### config.mk
export PLATFORM = asap7
export DESIGN_NAME = cd_param
export DESIGN_NICKNAME = d
export VERILOG_FILES = /design/src/rtl/cd_pkg.sv /design/src/rtl/alu.sv /design/src/rtl/memprog.sv /design/src/rtl/pila_param.sv /design/src/rtl/regfile.sv /design/src/rtl/cd_param.sv
export SDC_FILE = /design/constraint.sdc
export NUM_CORES = 1
export LEC_CHECK = 0
export BUFFER_PORTS_ARGS = -buffer_cell BUFx3_ASAP7_75t_R
export CAP_MARGIN = 20
export CORE_MARGIN = 1
export CORE_UTILIZATION = 26
export CORNER = TC
export DETAILED_ROUTE_END_ITERATION = 12
export GPL_ROUTABILITY_DRIVEN = 0
export GPL_TIMING_DRIVEN = 0
export SLEW_MARGIN = 20
export SYNTH_ARGS = -nofsm -noshare
export SYNTH_HDL_FRONTEND = slang
export SYNTH_SLANG_ARGS = --single-unit
### constraint.sdc
# times in ps, capacitances in fF
create_clock -name clk -period 670 [get_ports clk]
set_input_delay 0 -clock clk [delete_from_list [all_inputs] [get_ports clk]]
set_output_delay 0 -clock clk [all_outputs]
set_load 10 [all_outputs]
### src/rtl/cd_pkg.sv
// rtl/cd_pkg.sv - shared constants, ALU encodings and width helpers for cd_param
package cd_pkg;

    localparam int OPC_HI  = 15;
    localparam int OPC_LO  = 10;
    localparam int PORT_HI = 11;
    localparam int PORT_LO = 8;
    localparam int IMM_HI  = 11;
    localparam int IMM_LO  = 4;
    localparam int RA1_HI  = 11;
    localparam int RA1_LO  = 8;
    localparam int RA2_HI  = 7;
    localparam int RA2_LO  = 4;
    localparam int WA3_HI  = 3;
    localparam int WA3_LO  = 0;

    typedef enum logic [2:0] {
        ALU_PASS = 3'd0,
        ALU_NOT  = 3'd1,
        ALU_ADD  = 3'd2,
        ALU_SUB  = 3'd3,
        ALU_AND  = 3'd4,
        ALU_OR   = 3'd5,
        ALU_NEGA = 3'd6,
        ALU_NEGB = 3'd7
    } alu_op_e;

    function automatic int pidx_width(input int nports);
        return (nports > 1) ? $clog2(nports) : 1;
    endfunction

    // One extra bit so the pointer can represent "full" (sp == depth).
    function automatic int sp_width(input int depth);
        return $clog2(depth) + 1;
    endfunction

endpackage

### src/rtl/alu.sv
// rtl/alu.sv - 8-bit ALU with zero, negative and carry outputs
module alu
    import cd_pkg::*;
(
    input  logic [7:0] a,
    input  logic [7:0] b,
    input  logic [2:0] op,
    output logic [7:0] y,
    output logic       zero,
    output logic       neg,
    output logic       carry
);

    logic [8:0] r;

    always_comb begin
        r = '0;
        case (alu_op_e'(op))
            ALU_PASS: r = {1'b0, a};
            ALU_NOT:  r = {1'b0, ~a};
            ALU_ADD:  r = {1'b0, a} + {1'b0, b};
            ALU_SUB:  r = {1'b0, a} - {1'b0, b};
            ALU_AND:  r = {1'b0, a & b};
            ALU_OR:   r = {1'b0, a | b};
            ALU_NEGA: r = {1'b0, -a};
            ALU_NEGB: r = {1'b0, -b};
            default:  r = {1'b0, a};
        endcase
    end

    assign y     = r[7:0];
    assign carry = r[8];
    assign zero  = (r[7:0] == 8'h00);
    assign neg   = r[7];

endmodule

### src/rtl/memprog.sv
// rtl/memprog.sv - combinational program ROM addressed by the PC
module memprog #(
    parameter int PC_W = 10
) (
    input  logic [PC_W-1:0] a,
    output logic [15:0]     rd
);

    // Boot image: port loopback, ALU/flag exercise, call/return and stack walk.
    always_comb begin
        rd = 16'h0000;
        case (a)
            PC_W'('h000): rd = 16'h05C3;
            PC_W'('h001): rd = 16'h0503;
            PC_W'('h002): rd = 16'h0203;
            PC_W'('h003): rd = 16'h03C4;
            PC_W'('h004): rd = 16'h0104;
            PC_W'('h005): rd = 16'h0604;
            PC_W'('h006): rd = 16'h0FF5;
            PC_W'('h007): rd = 16'h0016;
            PC_W'('h008): rd = 16'h0567;
            PC_W'('h009): rd = 16'h0608;
            PC_W'('h00A): rd = 16'h0008;
            PC_W'('h00B): rd = 16'h0010;
            PC_W'('h010): rd = 16'h0100;
            PC_W'('h011): rd = 16'hFC00;
            PC_W'('h017): rd = 16'h03FF;
            default:      rd = 16'h0000;
        endcase
    end

endmodule

### src/rtl/pila_param.sv
// rtl/pila_param.sv - return stack with sticky overflow/underflow detection
module pila_param
    import cd_pkg::*;
#(
    parameter int STACK_DEPTH = 8,
    parameter int PC_W        = 10
) (
    input  logic            clk,
    input  logic            reset,
    input  logic            wesp,
    input  logic            push,
    input  logic            pop,
    input  logic [PC_W-1:0] din,
    output logic [PC_W-1:0] dout,
    output logic            empty,
    output logic            full,
    output logic            ovf,
    output logic            unf
);

    localparam int AW   = $clog2(STACK_DEPTH);
    localparam int SP_W = sp_width(STACK_DEPTH);

    logic [SP_W-1:0] sp, sp_m1;
    logic [PC_W-1:0] mem [STACK_DEPTH];
    logic            do_push, do_pop;

    assign empty   = (sp == '0);
    assign full    = (sp == SP_W'(STACK_DEPTH));
    assign sp_m1   = sp - SP_W'(1);
    assign dout    = mem[sp_m1[AW-1:0]];
    // Pop has priority; a simultaneous push is dropped entirely.
    assign do_pop  = wesp & pop & ~empty;
    assign do_push = wesp & push & ~pop & ~full;

    always_ff @(posedge clk or posedge reset) begin
        if (reset) begin
            sp  <= '0;
            ovf <= 1'b0;
            unf <= 1'b0;
            for (int i = 0; i < STACK_DEPTH; i++) mem[i] <= '0;
        end else begin
            if (do_pop) begin
                sp <= sp_m1;
            end else if (do_push) begin
                mem[sp[AW-1:0]] <= din;
                sp              <= sp + SP_W'(1);
            end
            if (wesp & push & ~pop & full) ovf <= 1'b1;
            if (wesp & pop & empty)        unf <= 1'b1;
        end
    end

endmodule

### src/rtl/regfile.sv
// rtl/regfile.sv - 16 x 8 register file, two read ports, R0 reads as zero
module regfile (
    input  logic       clk,
    input  logic       reset,
    input  logic       we3,
    input  logic [3:0] ra1,
    input  logic [3:0] ra2,
    input  logic [3:0] wa3,
    input  logic [7:0] wd3,
    output logic [7:0] rd1,
    output logic [7:0] rd2
);

    logic [7:0] regs [16];

    always_ff @(posedge clk or posedge reset) begin
        if (reset) begin
            for (int i = 0; i < 16; i++) regs[i] <= '0;
        end else if (we3) begin
            regs[wa3] <= wd3;
        end
    end

    assign rd1 = (ra1 != 4'd0) ? regs[ra1] : 8'h00;
    assign rd2 = (ra2 != 4'd0) ? regs[ra2] : 8'h00;

endmodule

### src/rtl/cd_param.sv
// rtl/cd_param.sv - parametrised single-cycle datapath; CD_CARRY_EN adds the carry flag
module cd_param
    import cd_pkg::*;
#(
    parameter int NPORTS      = 4,
    parameter int PC_W        = 10,
    parameter int STACK_DEPTH = 8
) (
    input  logic                clk,
    input  logic                reset,
    input  logic [8*NPORTS-1:0] e_port,
    input  logic                s_inc,
    input  logic                s_inm,
    input  logic                we3,
    input  logic                wez,
    input  logic                wen,
    input  logic                wesp,
    input  logic                push,
    input  logic                pop,
    input  logic                s_inp,
    input  logic                s_outp,
    input  logic [2:0]          op_alu,
    input  logic                wec,
    output logic                s_z,
    output logic                s_n,
    output logic                s_c,
    output logic [8*NPORTS-1:0] s_port,
    output logic [5:0]          opcode,
    output logic                stk_ovf,
    output logic                stk_unf
);

    localparam int         PIDX_W   = pidx_width(NPORTS);
    localparam logic [4:0] NPORTS_L = 5'(NPORTS);

    logic [PC_W-1:0]     pc, pc_next, pc_inc, stk_top;
    logic [15:0]         instr;
    logic [3:0]          port_fld, ra1;
    logic [PIDX_W-1:0]   pidx;
    logic                port_ok, pop_ok, stk_empty, stk_full;
    logic [8*NPORTS-1:0] in_reg;
    logic [7:0]          in_data, rd1, rd2, wd3, alu_y;
    logic                alu_z, alu_n, alu_c;

    memprog #(.PC_W(PC_W)) u_mem (.a(pc), .rd(instr));

    assign opcode   = instr[OPC_HI:OPC_LO];
    assign port_fld = instr[PORT_HI:PORT_LO];
    assign pidx     = port_fld[PIDX_W-1:0];
    assign port_ok  = ({1'b0, port_fld} < NPORTS_L);
    assign in_data  = port_ok ? in_reg[{pidx, 3'b000} +: 8] : 8'h00;
    assign ra1      = s_outp ? instr[WA3_HI:WA3_LO] : instr[RA1_HI:RA1_LO];
    assign wd3      = s_inp ? in_data : (s_inm ? instr[IMM_HI:IMM_LO] : alu_y);

    regfile u_rf (
        .clk (clk),
        .reset(reset),
        .we3 (we3),
        .ra1 (ra1),
        .ra2 (instr[RA2_HI:RA2_LO]),
        .wa3 (instr[WA3_HI:WA3_LO]),
        .wd3 (wd3),
        .rd1 (rd1),
        .rd2 (rd2)
    );

    alu u_alu (.a(rd1), .b(rd2), .op(op_alu), .y(alu_y), .zero(alu_z), .neg(alu_n), .carry(alu_c));

    pila_param #(.STACK_DEPTH(STACK_DEPTH), .PC_W(PC_W)) u_stack (
        .clk  (clk),
        .reset(reset),
        .wesp (wesp),
        .push (push),
        .pop  (pop),
        .din  (pc_inc),
        .dout (stk_top),
        .empty(stk_empty),
        .full (stk_full),
        .ovf  (stk_ovf),
        .unf  (stk_unf)
    );

    // An underflowing pop falls through to the normal sequencing.
    assign pc_inc  = pc + PC_W'(1);
    assign pop_ok  = wesp & pop & ~stk_empty;
    assign pc_next = pop_ok ? stk_top : (s_inc ? pc_inc : instr[PC_W-1:0]);

    always_ff @(posedge clk or posedge reset) begin
        if (reset) begin
            pc     <= '0;
            in_reg <= '0;
            s_z    <= 1'b0;
            s_n    <= 1'b0;
            s_port <= '0;
        end else begin
            pc     <= pc_next;
            in_reg <= e_port;
            if (wez) s_z <= alu_z;
            if (wen) s_n <= alu_n;
            if (s_outp && port_ok) s_port[{pidx, 3'b000} +: 8] <= rd1;
        end
    end

    logic unused_full;
    assign unused_full = stk_full;

`ifdef CD_CARRY_EN
    always_ff @(posedge clk or posedge reset) begin
        if (reset)    s_c <= 1'b0;
        else if (wec) s_c <= alu_c;
    end
`else
    logic unused_carry;
    assign s_c          = 1'b0;
    assign unused_carry = ^{wec, alu_c};
`endif

endmodule

==> out/summary.txt, run 1 <==
Clock power share: 12.2%
Commonest non-fill, non-tap cell in the layout: BUFx2
Placed cell count: 2180
Min-delay src: s_inc
Clock sinks: 219
Worst reg2reg path depth: 20
CTS clk-pin slew, worst paths: 16 ps
Mapped Avg Cell Area: 0.133 um^2
Global Route Usage Sum: 8.01%
Synth async-reset ratio: 100%
Clock buffer depth: 3
Area Growth Syn to Fin: 26.0%
Cell count after synthesis: 1611
#FFs+latches synth: 219
Vias in the first global route: 16341
First-pass GRT wire length: 9460 um
Num ports: 91
Setup slack after layout: -4.95 ps
Final Cycle Share: 101%
Cell count of the worst hold path: 5
Die footprint: 941 um^2
DR WL M4: 718 um
VDD IR max: 2.58 mV
CTS root buffer: BUFx8
Main flop type after synthesis: DFFASRHQNx1
Largest net degree at the start of global routing: 47
Routed length per instance: 2.59 um
Post-route insts no fill: 2487
Net Sw Power: 0.00110 W
Seq pwr share: 25.5%
Commonest non-fill, non-tap cells in the layout: 304 x BUFx2, 219 x DFFASRHQNx1, 219 x TIEHIx1
Max_cap viols: 0
Final min period: 675 ps
Critical Path AT: 739 ps
Crit path launch type: flop
Critical Path Source: pc[3]
DR iter-0 viols: 388
Critical path endpoint category: flop
Max reg flops: 80
CP max FO: 7
DPL Wire Length: 4640 um
Later-pin clock latency in the skew report: 88 ps
DR WL M3: 3160 um
M2 WL: 2380 um
Status: finished with violations
Pleak: 225 nW
Reg-to-reg startpoint: pc[3]
Post-layout nets: 2264
Final Total Pwr: 0.00258 W
Hold Crit Class: in -> reg
Antenna cells: 0
CTS tree: built
Req. time, crit path: 734 ps
Setup CP Type: reg -> reg
Pins Over Slew Limit: 0
Num rows: 105
Total gr overflow: 0
Die W: 30.7 um
Setup violators final: 17
Clock H-tree levels: 1
Worst Hold Path EP: pc[3]
Register area share after synthesis: 38.8%
Yosys warns: 1
Worst Max-Slew Pin Slew: 164 ps
Max Clk Rate: 1480 MHz
Internal power: 0.00148 W
Drt drc: 0
Sw Share: 42.8%
Die Y: 30.7 um
Total Routed Length: 6450 um
Routed via count: 18387
PortBufs: 83
Share of cells above drive strength 1: 45.8%
Relative slew slack: 48.8%
Synth cell types: 50
RSZ-0062 raised after global routing: true
Cts bufs inserted: 15
Final Skew: 10.0 ps
Core area: 811 um^2
Failing checks: setup timing
Hold Vio Cnt, Final: 0
Gate power share: 62.3%
Via density per instance: 7.39
Biggest regs: u_stack.mem (80), u_rf.regs (57)
R2R Path End: u_rf.regs[76]
Initial Util: 26.3%
Mapped Area: 214 um^2
Power per cell area: 9580 mW/mm^2
Setup slack, reg-to-reg: -5 ps
DRT Pass-1 Iters: 4
Top reg by flops: u_stack.mem
Final ANT Viol Nets: 0
-- synthesized netlist by cell type (6+ instances only) --
master	n	share of area (%)
DFFASRHQNx1	219	39
NAND2x1	164	6.7
OA21x2	163	7.8
INVx1	158	3.2
AO21x1	152	6.2
AND2x2	136	5.6
BUFx2	87	3.0
OA211x2	78	4.3
AND3x1	67	2.7
OR3x1	53	2.2
NOR2x1	48	2.0
OR2x2	32	1.3
OAI21x1	30	1.6
AND4x1	27	1.3
XNOR2x2	22	1.7
OR4x1	17	0.81
AOI21x1	16	0.87
OA33x2	14	0.95
BUFx3	13	0.53
AO221x1	10	0.68
XOR2x2	9	0.68
OA31x2	8	0.82
AO211x2	7	0.76
AO32x1	7	0.38
AOI211x1	7	0.57
AO31x2	6	0.65
BUFx6f	6	0.41
MAJx2	6	0.37
NAND3x1	6	0.45
OR5x1	6	0.33
-- power groups by stage --
stage / combinational (W) / clock [W] / sequential [W]
after floorplan: 0.00121 / 0 / 0.000653
after global placement: 0.00144 / 0 / 0.000669
after detailed placement: 0.00145 / 0 / 0.000665
after CTS: 0.00156 / 0.000317 / 0.000657
after global routing: 0.00166 / 0.000329 / 0.000665
final: 0.00161 / 0.000314 / 0.000658
-- layer usage --
| layer | part of all wire, % | GRT usage, % |
|---|---|---|
| M7 | 0.047 | 0.0653 |
| M6 | 0 | 0.00666 |
| M5 | 2.9 | 1.31 |
| M3 | 49 | 16.8 |
| M4 | 11 | 1.76 |
| M2 | 37 | 18.9 |
-- layout make-up --
| class | count | area, um^2 |
|---|---|---|
| multi-input cells | 1121 | 116 |
| plain buffers | 103 | 8.72 |
| flip-flops and latches | 219 | 83.0 |
| tie cells | 220 | 9.62 |
| well taps | 263 | 7.67 |
| fillers | 3696 | 542 |
| clock inverters | 7 | 0.919 |
| clock buffers | 19 | 5.00 |
| inverters | 160 | 7.13 |
| repair buffers | 375 | 31.4 |
-- stage by stage --
step	TNS [ps]	instance area, um^2	util, %	setup WS (ps)	hold slack, ps
global route	-473	269	33.2	-22.9	1.26
global placement	-30143	238	29.4	-150	4.17
floorplan	0	223	-	12.8	-10.4
detailed placement	-2148	240	29.6	-75.1	4.11
CTS	-5.63	268	33.0	-3.42	0.145
finish	-35.0	269	33.2	-4.95	0.515
-- worst max path at each step --
stage / depth (start not counted) / slack [ps] / endpoint
2_1_floorplan: 20 / 13 / s_z
3_3_place_gp: 2 / -150 / s_port[28]
3_5_place_dp: 20 / -75 / u_rf.regs[84]
4_1_cts: 19 / -3 / u_rf.regs[100]
5_1_grt: 19 / -23 / u_rf.regs[76]
6_report: 20 / -5 / u_rf.regs[76]
-- logic make-up (layout without fill, tap and decap cells) --
group	Yosys count	after routing	synth area share, %
buf+inv	269	664	7.37
flops	219	219	38.8
xor+xnor	31	31	2.33
compound gates	518	518	27.1
fa+ha+maj	7	7	0.464
simple gates	565	565	23.9
other cells	2	220	0.0409
-- worst max-delay path, stage by stage, from the launching register on --
cell         delay, ps
DFFASRHQNx1         75
BUFx3               30
BUFx2               23
OR4x2               46
BUFx3               28
AO31x2              29
AO211x2             26
AO21x2              32
AND2x4              28
NAND2x1             19
AOI21x1             23
FAx1                37
INVx1               14
MAJx2               30
MAJx2               29
XNOR2x2             30
AOI221x1            29
AO21x1              32
OA22x2              42
NAND2x1             19
OA21x2              24
-- timing repair --
item / CTS / global route
pin swaps: 41 / 25
hold endpoints to repair: 165 / 0
hold buffers: 226 / 0
setup buffers: 47 / 11
resized for setup: 37 / 14
setup endpoints to repair: 51 / 50
cloned: 1 / 2
(Power assumes the default switching activity.)
==> run 2: changes to the inputs <==
GPL_TIMING_DRIVEN = default   (was 0)
==> run 2 against run 1 <==
- the run still ends with setup timing unresolved
- critical path type unchanged
- largest cell class unchanged
- core utilization decreased by 0.62 points
- sequential share of layout area increased by 0.59 points
- worst setup slack improved by 2.2 ps
- maximum frequency increased by 0.33%
- die area unchanged
==> out/summary.txt, run 2 (synthesized netlist as in run 1, its figures left out) <==
Die W: 30.7 um (unchanged)
Antenna cells: 0 (unchanged)
Clock H-tree levels: 1 (unchanged)
TNS Setup: -3.80 ps (+31.2 ps)
Hold Crit Class: in -> reg
Critical Path End: u_rf.regs[58]
Post-layout nets: 2205 (-2.6%)
Crit path launch type: flop
DPL Wire Length: 4240 um (-8.7%)
Reg-to-reg startpoint: pc[3]
Max Clk Rate: 1490 MHz (+0.33%)
Sw Share: 42.4% (-0.34 points)
Power per cell area: 9610 mW/mm^2 (+0.29%)
Clock power share: 13.2% (+1.0 points)
Final min period: 673 ps (-2.23 ps)
Total gr overflow: 0 (unchanged)
Largest net degree at the start of global routing: 97 (+110%)
Internal power: 0.00146 W (-1.0%)
Die Y: 30.7 um (unchanged)
Number of fill cells: 3623 (-2.0%)
Worst reg2reg path depth: 19 (-5.0%)
DR iter-0 viols: 487 (+26%)
Grt peak-use layer: M2
Core area: 811 um^2 (unchanged)
GR Util M2: 17.8% (-1.2 points)
RSZ-0062 raised after global routing: true
Gate power share: 60.9% (-1.4 points)
Clock buffer depth: 3 (unchanged)
M3 usage: 15.4% (-1.3 points)
Setup slack, reg-to-reg: -3 ps (+2 ps)
Status: finished with violations
Clock sinks: 219 (unchanged)
Biggest regs: u_stack.mem (80), u_rf.regs (57)
Num rows: 105 (unchanged)
Top reg by flops: u_stack.mem
CTS tree: built
Later-pin clock latency in the skew report: 90 ps (+2 ps)
Critical Path AT: 738 ps (-2 ps)
Setup slack after layout: -2.72 ps (+2.23 ps)
Die footprint: 941 um^2 (unchanged)
Net Sw Power: 0.00108 W (-2.4%)
Final core utilization: 32.6% (-0.62 points)
Initial Util: 26.3% (unchanged)
Worst Max-Slew Pin Slew: 201 ps (+37.1 ps)
Setup CP Type: reg -> reg
R2R Path End: u_rf.regs[58]
Setup violators final: 4 (-13)
Final ANT Viol Nets: 0 (unchanged)
Hold Vio Cnt, Final: 0 (unchanged)
Share of cells above drive strength 1: 43.8% (-2.0 points)
Critical Path Source: pc[3]
Seq pwr share: 25.9% (+0.4 points)
Final Skew: 11.2 ps (+1.15 ps)
Pleak: 218 nW (-3.4%)
VDD IR max: 3.06 mV (+19%)
Via density per instance: 7.36 (-0.43%)
Pins Over Slew Limit: 0 (unchanged)
DRT Pass-1 Iters: 4 (unchanged)
Max_cap viols: 0 (unchanged)
CTS root buffer: BUFx8
Commonest non-fill, non-tap cells in the layout: 230 x BUFx2, 219 x DFFASRHQNx1, 219 x TIEHIx1
CTS clk-pin slew, worst paths: 16 ps (about the same)
Critical path endpoint category: flop
Cts bufs inserted: 16 (+1)
Drt drc: 0 (unchanged)
Routed via count: 17881 (-2.8%)
GR Layer Usage M4: 1.97% (+0.21 points)
First-pass GRT wire length: 8970 um (-5.2%)
Req. time, crit path: 735 ps (about the same)
Routed length per instance: 2.51 um (-3.2%)
Global Route Usage Sum: 7.56% (-0.45 points)
Failing checks: setup timing
Area Growth Syn to Fin: 23.6%
Max reg flops: 80 (unchanged)
Final Cycle Share: 100% (-0.33 points)
Num ports: 91 (unchanged)
Commonest non-fill, non-tap cell in the layout: BUFx2
CP max FO: 7 (unchanged)
Total Routed Length: 6100 um (-5.5%)
Vias in the first global route: 15725 (-3.8%)
Relative slew slack: 37.2% (-12 points)
PortBufs: 88 (+6.0%)
-- run 2: cell count changes in the layout (fill, tap and decap cells not counted), sizes merged --
cell | previous run | this run
INV | 166 | 164
BUF | 497 | 440
CKINVDC | 1 | 2
-- run 2: final cells by class --
cell class,count,area (um^2),area share (%)
Multi-Input combinational cell,1121,115,43.6
Sequential cell,219,83.0,31.4
Timing Repair Buffer,418,35.0,13.2
Tie cell,220,9.62,3.64
Tap cell,263,7.67,2.90
Inverter,160,7.13,2.70
Clock buffer,22,5.67,2.15
Clock inverter,6,1.08,0.408
-- run 2: what timing repair did --
| item | in CTS | in global routing |
|---|---|---|
| setup endpoints to repair | 0 | 41 |
| hold buffers | 228 | 0 |
| resized for setup | 0 | 10 |
| endpoints found under the hold margin | 188 | 0 |
| setup buffers | 0 | 27 |
-- run 2: critical path, cell delays in order, from the launching register on --
cell         delay, ps
DFFASRHQNx1         72
BUFx6f              30
AND2x4              20
OA211x2             43
OA31x2              27
OA31x2              38
AND2x2              26
AO33x2              38
OA33x2              44
OR2x2               31
FAx1                30
BUFx3               26
XNOR2x2             35
AND2x2              20
OA21x2              22
AO221x1             36
OA21x2              27
OA22x2              42
NOR2x1              16
AO21x1              20
-- run 2: how the worst min path moves through the flow --
stage,cells past startpoint,from,endpoint
floorplan,0,e_port[0],in_reg[0]
global placement,1,e_port[25],in_reg[25]
detailed placement,1,e_port[10],in_reg[10]
CTS,4,wesp,pc[8]
global route,4,wesp,pc[3]
finish,5,we3,u_rf.regs[56]
-- run 2: layer usage --
layer / vias to the layer above / share of wire, % / routed length (um)
M7: - / 0 / 0
M6: 0 / 0 / 0
M5: 0 / 3.2 / 192
M4: 153 / 12 / 711
M3: 1345 / 49 / 2990
M2: 9965 / 36 / 2200
M1: 6418 / - / -
-- run 2: power by group through the flow --
stage / Clock (W) / Combinational (W) / Sequential (W)
after floorplan: 0 / 0.00121 / 0.000653
after global placement: 0 / 0.00144 / 0.000670
after detailed placement: 0 / 0.00145 / 0.000671
after CTS: 0.000339 / 0.00147 / 0.000664
after global routing: 0.000351 / 0.00160 / 0.000664
final: 0.000336 / 0.00155 / 0.000657
-- run 2: stage by stage --
| step | cell area (um^2) | hold WS, ps | setup slack, ps | instances | power [W] |
|---|---|---|---|---|---|
| finish | 264 | 4.91 | -2.72 | 2429 | 0.00254 |
| CTS | 260 | 0.0425 | 0.270 | 2396 | 0.00248 |
| detailed placement | 237 | 4.10 | 5.91 | 2140 | 0.00212 |
| floorplan | 223 | -10.4 | 12.8 | 1829 | 0.00187 |
| global route | 264 | 4.38 | -13.6 | 2429 | 0.00262 |
| global placement | 237 | 4.09 | 9.03 | 2140 | 0.00211 |
